--- src/rtl/aes_pkg.sv ---
// Shared AES key-expansion types and helpers: key length and FSM encodings,
// Nk/Nr lookup, S-box and GF(2^8) doubling.
package aes_pkg;

    typedef enum logic [1:0] {
        KeyLen128 = 2'b00,
        KeyLen192 = 2'b01,
        KeyLen256 = 2'b10,
        KeyLenBad = 2'b11
    } key_len_e;

    typedef enum logic [1:0] {
        StIdle  = 2'b00,
        StGen   = 2'b01,
        StDrain = 2'b10
    } state_e;

    // Row-major S-box, entry 0 in the top byte.
    localparam logic [2047:0] SBOX_TABLE = {
        128'h637c777bf26b6fc53001672bfed7ab76, 128'hca82c97dfa5947f0add4a2af9ca472c0,
        128'hb7fd9326363ff7cc34a5e5f171d83115, 128'h04c723c31896059a071280e2eb27b275,
        128'h09832c1a1b6e5aa0523bd6b329e32f84, 128'h53d100ed20fcb15b6acbbe394a4c58cf,
        128'hd0efaafb434d338545f9027f503c9fa8, 128'h51a3408f929d38f5bcb6da2110fff3d2,
        128'hcd0c13ec5f974417c4a77e3d645d1973, 128'h60814fdc222a908846eeb814de5e0bdb,
        128'he0323a0a4906245cc2d3ac629195e479, 128'he7c8376d8dd54ea96c56f4ea657aae08,
        128'hba78252e1ca6b4c6e8dd741f4bbd8b8a, 128'h703eb5664803f60e613557b986c11d9e,
        128'he1f8981169d98e949b1e87e9ce5528df, 128'h8ca1890dbfe6426841992d0fb054bb16
    };

    function automatic logic [3:0] nk_of(key_len_e len);
        case (len)
            KeyLen192: return 4'd6;
            KeyLen256: return 4'd8;
            default:   return 4'd4;
        endcase
    endfunction

    function automatic logic [3:0] nr_of(key_len_e len);
        return nk_of(len) + 4'd6;
    endfunction

    function automatic logic [7:0] sbox(logic [7:0] b);
        return SBOX_TABLE[2047 - 8 * int'(b) -: 8];
    endfunction

    function automatic logic [7:0] xtime(logic [7:0] b);
        return {b[6:0], 1'b0} ^ (b[7] ? 8'h1b : 8'h00);
    endfunction

endpackage

--- src/rtl/aes_subword.sv ---
// SubWord: applies the AES S-box to each byte of a 32-bit word.
module aes_subword
    import aes_pkg::*;
(
    input  logic [31:0] din,
    output logic [31:0] dout
);

    assign dout = {sbox(din[31:24]), sbox(din[23:16]), sbox(din[15:8]), sbox(din[7:0])};

endmodule

--- src/rtl/keyexpansion_stream.sv ---
// AES-128/192/256 key expansion: one schedule word per cycle from a sliding
// window, packed into 128-bit round keys streamed over valid/ready.
module keyexpansion_stream
    import aes_pkg::*;
#(
    parameter int unsigned MAX_KEY_BITS = 256,
    parameter int unsigned RK_INDEX_W   = 4
) (
    input  logic                  clk,
    input  logic                  reset,
    input  logic                  start,
    input  logic [1:0]            key_len,
    input  logic [255:0]          key,
    output logic                  busy,
    output logic                  rk_valid,
    input  logic                  rk_ready,
    output logic [127:0]          rk,
    output logic [RK_INDEX_W-1:0] rk_index,
    output logic                  rk_last
);

    state_e                  state_q;
    logic [3:0]              nk_q;
    logic [3:0]              nr_q;
    logic [31:0]             win_q [8];
    logic [31:0]             asm_q [3];
    logic [5:0]              i_q;
    logic [2:0]              imod_q;
    logic [7:0]              rcon_q;
    logic                    busy_q;
    logic                    rk_valid_q;
    logic                    rk_last_q;
    logic [127:0]            rk_q;
    logic [RK_INDEX_W-1:0]   rk_index_q;

    logic [2:0]  last_idx;
    logic [31:0] w_prev;
    logic [31:0] w_old;
    logic [31:0] sub_in;
    logic [31:0] sub_out;
    logic [31:0] new_word;
    logic        from_key;
    logic        grp_last;
    logic        can_load;
    logic        advance;
    logic        word_last;
    logic        handshake;
    logic        len_ok;

    // Window holds w[i-Nk] in slot 0 and w[i-1] in slot Nk-1 once i >= Nk.
    assign last_idx = 3'(nk_q - 4'd1);
    assign w_prev   = win_q[last_idx];
    assign w_old    = win_q[0];
    assign sub_in   = (imod_q == 3'd0) ? {w_prev[23:0], w_prev[31:24]} : w_prev;

    aes_subword u_subword (
        .din  (sub_in),
        .dout (sub_out)
    );

    always_comb begin
        from_key  = i_q < {2'b00, nk_q};
        grp_last  = i_q[1:0] == 2'b11;
        handshake = rk_valid_q && rk_ready;
        can_load  = !rk_valid_q || rk_ready;
        advance   = (state_q == StGen) && (!grp_last || can_load);
        word_last = i_q == {nr_q, 2'b11};
        if (from_key) begin
            new_word = win_q[i_q[2:0]];
        end else if (imod_q == 3'd0) begin
            new_word = w_old ^ sub_out ^ {rcon_q, 24'h0};
        end else if (nk_q == 4'd8 && imod_q == 3'd4) begin
            new_word = w_old ^ sub_out;
        end else begin
            new_word = w_old ^ w_prev;
        end
    end

    always_comb begin
        len_ok = 1'b0;
        case (key_len_e'(key_len))
            KeyLen128: len_ok = MAX_KEY_BITS >= 32'd128;
            KeyLen192: len_ok = MAX_KEY_BITS >= 32'd192;
            KeyLen256: len_ok = MAX_KEY_BITS >= 32'd256;
            default:   len_ok = 1'b0;
        endcase
    end

    always_ff @(posedge clk or negedge reset) begin
        if (!reset) begin
            state_q    <= StIdle;
            nk_q       <= 4'd0;
            nr_q       <= 4'd0;
            for (int j = 0; j < 8; j++) win_q[j] <= 32'h0;
            for (int j = 0; j < 3; j++) asm_q[j] <= 32'h0;
            i_q        <= 6'd0;
            imod_q     <= 3'd0;
            rcon_q     <= 8'h0;
            busy_q     <= 1'b0;
            rk_valid_q <= 1'b0;
            rk_last_q  <= 1'b0;
            rk_q       <= 128'h0;
            rk_index_q <= '0;
        end else begin
            if (handshake) begin
                rk_valid_q <= 1'b0;
                rk_last_q  <= 1'b0;
            end
            unique case (state_q)
                StIdle: begin
                    if (start && len_ok) begin
                        nk_q    <= nk_of(key_len_e'(key_len));
                        nr_q    <= nr_of(key_len_e'(key_len));
                        for (int j = 0; j < 8; j++) win_q[j] <= key[255 - 32 * j -: 32];
                        i_q     <= 6'd0;
                        imod_q  <= 3'd0;
                        rcon_q  <= 8'h01;
                        busy_q  <= 1'b1;
                        state_q <= StGen;
                    end
                end
                StGen: begin
                    if (advance) begin
                        if (!from_key) begin
                            for (int j = 0; j < 7; j++) begin
                                if (3'(j) == last_idx) win_q[j] <= new_word;
                                else                   win_q[j] <= win_q[j + 1];
                            end
                            win_q[7] <= new_word;
                            if (imod_q == 3'd0) rcon_q <= xtime(rcon_q);
                        end
                        if (grp_last) begin
                            rk_q       <= {asm_q[0], asm_q[1], asm_q[2], new_word};
                            rk_valid_q <= 1'b1;
                            rk_index_q <= RK_INDEX_W'(i_q[5:2]);
                            rk_last_q  <= word_last;
                        end else begin
                            for (int j = 0; j < 3; j++) begin
                                if (i_q[1:0] == 2'(j)) asm_q[j] <= new_word;
                            end
                        end
                        imod_q <= (imod_q == last_idx) ? 3'd0 : imod_q + 3'd1;
                        i_q    <= i_q + 6'd1;
                        if (word_last) state_q <= StDrain;
                    end
                end
                StDrain: begin
                    if (handshake && rk_last_q) begin
                        busy_q  <= 1'b0;
                        state_q <= StIdle;
                    end
                end
                default: state_q <= StIdle;
            endcase
        end
    end

    assign busy     = busy_q;
    assign rk_valid = rk_valid_q;
    assign rk       = rk_q;
    assign rk_index = rk_index_q;
    assign rk_last  = rk_last_q;

endmodule
--- config.mk ---
export PLATFORM = asap7
export DESIGN_NAME = keyexpansion_stream
export DESIGN_NICKNAME = d
export VERILOG_FILES = /design/src/rtl/aes_pkg.sv /design/src/rtl/aes_subword.sv /design/src/rtl/keyexpansion_stream.sv
export SDC_FILE = /design/constraint.sdc
export NUM_CORES = 2
export LEC_CHECK = 0
export BUFFER_PORTS_ARGS = -buffer_cell BUFx2_ASAP7_75t_R
export CORE_MARGIN = 1.5
export CORE_UTILIZATION = 45
export CORNER = TC
export CTS_BUF_LIST = BUFx8_ASAP7_75t_R
export DETAILED_ROUTE_END_ITERATION = 8
export SLEW_MARGIN = 20
export SYNTH_ARGS = -nofsm -noshare
export SYNTH_HDL_FRONTEND = slang
export SYNTH_SLANG_ARGS = --single-unit
--- constraint.sdc ---
# times in ps, capacitances in fF
create_clock -name clk -period 1350 [get_ports clk]
set_clock_uncertainty 20 [all_clocks]
set_input_delay 202.5 -clock clk [delete_from_list [all_inputs] [get_ports clk]]
set_output_delay 202.5 -clock clk [all_outputs]
set_load 1 [all_outputs]
# After elaboration in Yosys (flattened, before gate mapping)
# Cells that the tools add are included.
[op_classes]
n_addsub = 8
order_cmp = 3
n_eq_ne = 23
n_shift = 4
muxes = 54
bitwise = 7
reduce_logical = 27
[ops]
columns = ["operator", "count"]
rows = [
  ["variable part select 2055 x 32 -> 8 bit (first input constant)", 4],
  ["two-way mux 256 bit", 3],
  ["case mux 256 bit (2 select lines)", 1],
  ["two-way mux 32 bit", 15],
  ["binary-select mux 32 bit (select 3 bit)", 2],
  ["XOR 32 bit", 3],
  ["subtractor 11 x 11 -> 12 bit (first input constant)", 4],
  ["two-way mux 8 bit", 4],
  ["AND reduction 4 bit", 5],
  ["case mux 8 bit (2 select lines)", 1],
  ["two-way mux 6 bit", 2],
  ["case mux 6 bit (2 select lines)", 1],
  ["two-way mux 1 bit", 11],
  ["inequality test 2 bit (second input constant)", 5],
  ["equality test 3 bit (first input constant)", 3],
  ["two-way mux 3 bit", 3],
  ["AND reduction 3 bit", 3],
  ["equality test 2 bit (second input constant)", 4],
  [">= comparator 4 bit (second input constant)", 2],
  ["two-way mux 2 bit", 4],
  ["two-way mux 4 bit", 2],
  ["NOT 3 -> 4 bit", 2],
  ["case mux 4 bit (2 select lines)", 1],
  ["XOR 8 x 5 -> 8 bit", 1],
  ["27 further kinds", 40],
]
[totals]
regBits = 514
inputBits = 262
out_inout_bits = 135
elab_cells = 148

# Logic depth before layout (Yosys ltp)
[depth]
depth_word = 16
depth_mapped = 19
depth_no_buf = 12

# Cells and area by module
# A second synthesis with hierarchy kept.
[hier_totals]
cells_unflattened = 5574
area_unflattened_um2 = 691.398
[modules_own_cells]
columns = ["module", "instances", "cells_per_inst", "area_each_um2"]
rows = [
  ["keyexpansion_stream", 1, 3396, 473.967],
  ["aes_subword", 1, 2178, 217.432],
]

# Least setup slack after synthesis
# No wires, ideal clock.
[synth_path]
path_type = "flip-flop to flip-flop"
from = "reg nk_q[1]"
to = "reg win_q[30] in the netlist's numbering"
arrival_ps = 554.7
slack_ps = 746.9
stages_incl_launch_ff = 17
cell_sequence = "DFFASRHQNx1 INVx1 BUFx2 OA211x2 BUFx3 OR3x1 BUFx3 BUFx4f OA211x2 OA21x2 OR4x1 AO32x1 AO22x1 OA211x2 OR4x2 OA211x2 OAI22x1"
[synth_via]
elab_chain_cells = 15
[synth_rtl]
columns = ["item", "line_no", "source"]
rows = [
  ["start: declaration", "keyexpansion_stream.sv:23", "logic [3:0] nk_q;"],
  ["start signal: assignment", "keyexpansion_stream.sv:112", "nk_q <= nk_of(key_len_e'(key_len));"],
  ["subtractor 3 x 1 -> 3 bit", "keyexpansion_stream.sv:51", "assign last_idx = 3'(nk_q - 4'd1);"],
  ["NOT 3 -> 4 bit (not written as such)", "keyexpansion_stream.sv:52", "assign w_prev = win_q[last_idx];"],
  ["binary-select mux 32 bit (select 3 bit)", "keyexpansion_stream.sv:52", ""],
  ["two-way mux 32 bit (not written as such) (2 in a row)", "keyexpansion_stream.sv:52", ""],
  ["two-way mux 32 bit", "keyexpansion_stream.sv:54", "assign sub_in = (imod_q == 3'd0) ? {w_prev[23:0], w_prev[31:24]} : w_prev;"],
  ["subtractor 11 x 11 -> 12 bit", "aes_pkg.sv:43", "return SBOX_TABLE[2047 - 8 * int'(b) -: 8];"],
  ["variable part select 2055 x 32 -> 8 bit", "aes_pkg.sv:43", ""],
  ["XOR 32 bit", "keyexpansion_stream.sv:71, keyexpansion_stream.sv:73", ""],
  ["two-way mux 32 bit or XOR 32 bit (tied branches)", "keyexpansion_stream.sv:72, keyexpansion_stream.sv:71", ""],
  ["two-way mux 32 bit", "keyexpansion_stream.sv:70", "end else if (imod_q == 3'd0) begin"],
  ["two-way mux 32 bit", "keyexpansion_stream.sv:68", "if (from_key) begin"],
  ["two-way mux 256 bit", "keyexpansion_stream.sv:124", "if (!from_key) begin"],
  ["two-way mux 256 bit", "keyexpansion_stream.sv:123", "if (advance) begin"],
  ["case mux 256 bit (2 select lines)", "keyexpansion_stream.sv:109", "unique case (state_q)"],
  ["end signal: indexed assignment", "keyexpansion_stream.sv:126", "if (3'(j) == last_idx) win_q[j] <= new_word;"],
  ["end signal: indexed assignment", "keyexpansion_stream.sv:127", "else win_q[j] <= win_q[j + 1];"],
  ["end: declaration", "keyexpansion_stream.sv:25", "logic [31:0] win_q [8];"],
]
# Several ways; a longest one is shown, not always the timed one. The select of a mux whose other input is x is not followed.
# A chain may end at the register's enable or synchronous reset.

# Final worst setup path
[layout_path]
from = "reg nk_q[2]"
to = "reg win_q[6] in the netlist's numbering"
# The elaborated chain is that of the path after synthesis.

==> flow_summary.ini <==
[critical_path]
r2r_slack_ps = 397
crit_family = compound AO/OA/AOI/OAI gates
cp.required_ps = 1419
crit_top_cell = OA211x2
cp.depth = 14
path_buf_inv = 3
slowest_delay_ps = 154
worstRegToRegCells = 14
reg2reg_from = nk_q[2]
cp_max_fo = 54
slowest_stage = NAND2x1
cp_cell_sequence = BUFx6f > BUFx24 > OA211x2 > OR3x1 > NAND2x1 > BUFx3 > OA211x2 > OAI21x1 > OA211x2 > OA211x2 > OR5x1 > OA211x2 > AO21x1 > OA21x2
startpoint = nk_q[2]
r2r-end = win_q[6]
cp-start-kind = flop
cp-end-kind = flop
worstSetupEndpoint = win_q[6]
cp_data_arrival_time_ps = 1022
crit_type = reg2reg

[clock_network]
clock_sinks = 512
path_clk_slew_ps = 16
cts_setup_buffers = 0
cts_inserted_buffers = 68
cts_tree = done
hold_buffers = 0
root_buffer = BUFx8
clock_latency_ps = 100
cts-resized-gates = 0
cts_htree_levels = 3
clockBufferDepth = 3

[job]
maxCapViolCount = 0

[synth]
syn_area_um2 = 722.4
synthCells = 5811
synth_area_leader_cell = DFFASRHQNx1
synth-main-ff-cell = DFFASRHQNx1
ys_ff_latch = 512
yosysSeqAreaShare = 0.2687
syn_avg_cell_area_um2 = 0.1243
synth_top_area_frac = 0.2687
synth_cell_types = 50
async_flop_share = 1.000
yosys_warnings = 1
synth_area_leaders = DFFASRHQNx1, OA211x2, NAND2x1, OA21x2, AO21x1

[layout]
diodes = 0
layout.nets = 6436
drive_gt1_frac = 0.3282
area_growth_pct = 4.959
finalInstanceArea_um2 = 758.2

[timing]
tns_ps = 0
period_needed_ps = 953.0
worst_pin_slew_ps = 250.8
fmax_mhz = 1049
rsz0062_at_grt = false
drv_slew = 0
setup_viol = 0
relSlewSlack = 0.2163
fin_crit_sh = 0.7059
hold_viol_final = 0

[global_route]
grt_pass1_wl_mm = 38.19
overflow = 0
grt_usage = 0.1708
grt_pass1_vias = 53350
grt_max_degree = 136

[floorplanning]
fp.dieH_um = 43.07
core_area_um2 = 1588
dieArea_um2 = 1855
io_pins = 397
chipWidth_um = 43.07
placementRows = 147
start_util = 0.4548

[hold_path]
hp-class = reg2reg

[routing]
drc_errors = 0
vias_per_cell = 10.34
vias = 68080
first_pass_iters = 6
wl_per_cell_um = 4.269
wl_m3_mm = 12.63
wl_m4_mm = 5.341
highest_layer = M7
drt-initial-drc-count = 2410
wirelength_m2_mm = 8.884
finalWirelength_mm = 28.10
ant_nets = 0

[place]
numPortBuffers = 396
placed_cell_area_um2 = 737.6
dpl.hpwl_mm = 19.11
gp_congestion = 0.6642

[status]
outcome = finished, final reports clean
worst reg2reg max path, stage by stage, from the launching register on:
cell         delay (ps)
DFFASRHQNx1         105
BUFx6f               49
BUFx24               57
OA211x2              99
OR3x1                86
NAND2x1             161
BUFx3                79
OA211x2              43
OAI21x1               9
OA211x2              39
OA211x2              44
OR5x1                48
OA211x2              55
AO21x1               31
OA21x2               18
placed cells by master (no fill, tap or decap), types with 37 or more instances in the layout:
master / synthesis / layout
AND2x2: 169 / 169
AND3x1: 118 / 118
AND4x1: 86 / 86
AO21x1: 512 / 511
AO221x1: 178 / 178
AO22x1: 53 / 53
AO32x1: 153 / 153
AOI211x1: 37 / 37
AOI21x1: 223 / 223
AOI22x1: 82 / 82
BUFx2: 589 / 395
BUFx3: 94 / 65
BUFx8: 0 / 75
DFFASRHQNx1: 512 / 512
INVx1: 343 / 364
NAND2x1: 659 / 659
NOR2x1: 122 / 122
NOR3x1: 59 / 59
OA211x2: 545 / 545
OA21x2: 508 / 508
OAI21x1: 115 / 115
OR2x2: 55 / 55
OR3x1: 245 / 245
OR4x1: 77 / 77
TIEHIx1: 1 / 512
worst min-delay path by stage:
stage               startpoint          to  slack [ps]  depth (start not counted)
finish              win_q[171]  win_q[171]          37                          1
global route        win_q[171]  win_q[171]          38                          1
CTS                 win_q[171]  win_q[171]          37                          1
detailed placement  win_q[171]  win_q[171]          38                          1
global placement     win_q[33]   win_q[33]          38                          1
floorplan               rk[27]      rk[27]          35                          1
Yosys cell counts, types with 5 or more instances:
| cell | number |
|---|---|
| AOI22x1 | 82 |
| AO32x1 | 153 |
| OA221x2 | 5 |
| AND3x1 | 118 |
| OR5x1 | 12 |
| OR4x1 | 77 |
| OR3x2 | 6 |
| AOI211x1 | 37 |
| XOR2x2 | 5 |
| NAND2x1 | 659 |
| OR2x2 | 55 |
| AO211x2 | 35 |
| AO222x2 | 20 |
| BUFx4f | 12 |
| AOI221x1 | 19 |
| OA22x2 | 14 |
| BUFx6f | 7 |
| OA222x2 | 6 |
| AND4x1 | 86 |
| OR3x1 | 245 |
| DFFASRHQNx1 | 512 |
| INVx1 | 343 |
| BUFx2 | 589 |
| XNOR2x2 | 22 |
| AO21x1 | 512 |
| NOR2x1 | 122 |
| AO31x2 | 16 |
| OA211x2 | 545 |
| OA33x2 | 9 |
| AO22x1 | 53 |
| OAI21x1 | 115 |
| MAJx2 | 13 |
| AO221x1 | 178 |
| AND5x1 | 16 |
| AND2x2 | 169 |
| BUFx3 | 94 |
| OA21x2 | 508 |
| NAND3x1 | 6 |
| OAI22x1 | 16 |
| NOR3x1 | 59 |
| AOI21x1 | 223 |
| OA31x2 | 18 |
registers in the layout, summed over array words and instances, names as in the netlist:
register,cells
imod_q,3
busy,1
i_q,6
rk_last,1
state_q,2
rk_valid,1
rk,128
w_old,32
rcon_q,8
win_q,224
rk_index,4
nk_q,3
nr_q,3
asm_q,96
cell families (layout without fill, tap and decap cells):
group / after synthesis / after routing / synth area share
compound gates: 2569 / 2569 / 0.4162
buf+inv: 1049 / 942 / 0.09640
other cells: 1 / 512 / 0.00006055
xor+xnor: 27 / 27 / 0.005995
simple gates: 1640 / 1640 / 0.2103
fa+ha+maj: 13 / 13 / 0.002362
flops: 512 / 512 / 0.2687
final cells by class:
class | count | area, um2
fillers | 8434 | 830.0
multi-input cells | 4249 | 458.6
flip-flops and latches | 512 | 194.1
repair buffers | 488 | 41.28
tie cells | 512 | 22.39
inverters | 343 | 15.03
clock buffers | 74 | 12.95
well taps | 368 | 10.73
clock inverters | 37 | 3.106
per-layer routing:
layer / global-route usage / vias up
M7: 0.005209 / -
M1: - / 21720
M6: 0.003083 / 20
M2: 0.3915 / 37250
M4: 0.08460 / 964
M5: 0.03595 / 76
M3: 0.3225 / 8053
stage by stage:
| step | worst slack (ps) | util | hold WS [ps] | cells |
|---|---|---|---|---|
| floorplan | 746.9 | - | 35.28 | 6322 |
| global placement | 455.1 | 0.4645 | 37.52 | 6458 |
| detailed placement | 446.1 | 0.4645 | 37.72 | 6458 |
| CTS | 445.7 | 0.4746 | 37.47 | 6569 |
| global route | 399.9 | 0.4774 | 38.12 | 6583 |
| finish | 397.0 | 0.4774 | 37.30 | 6583 |
Power is not shown: default switching activity piles up to over one toggle a cycle in this logic, so the estimate is an artifact.
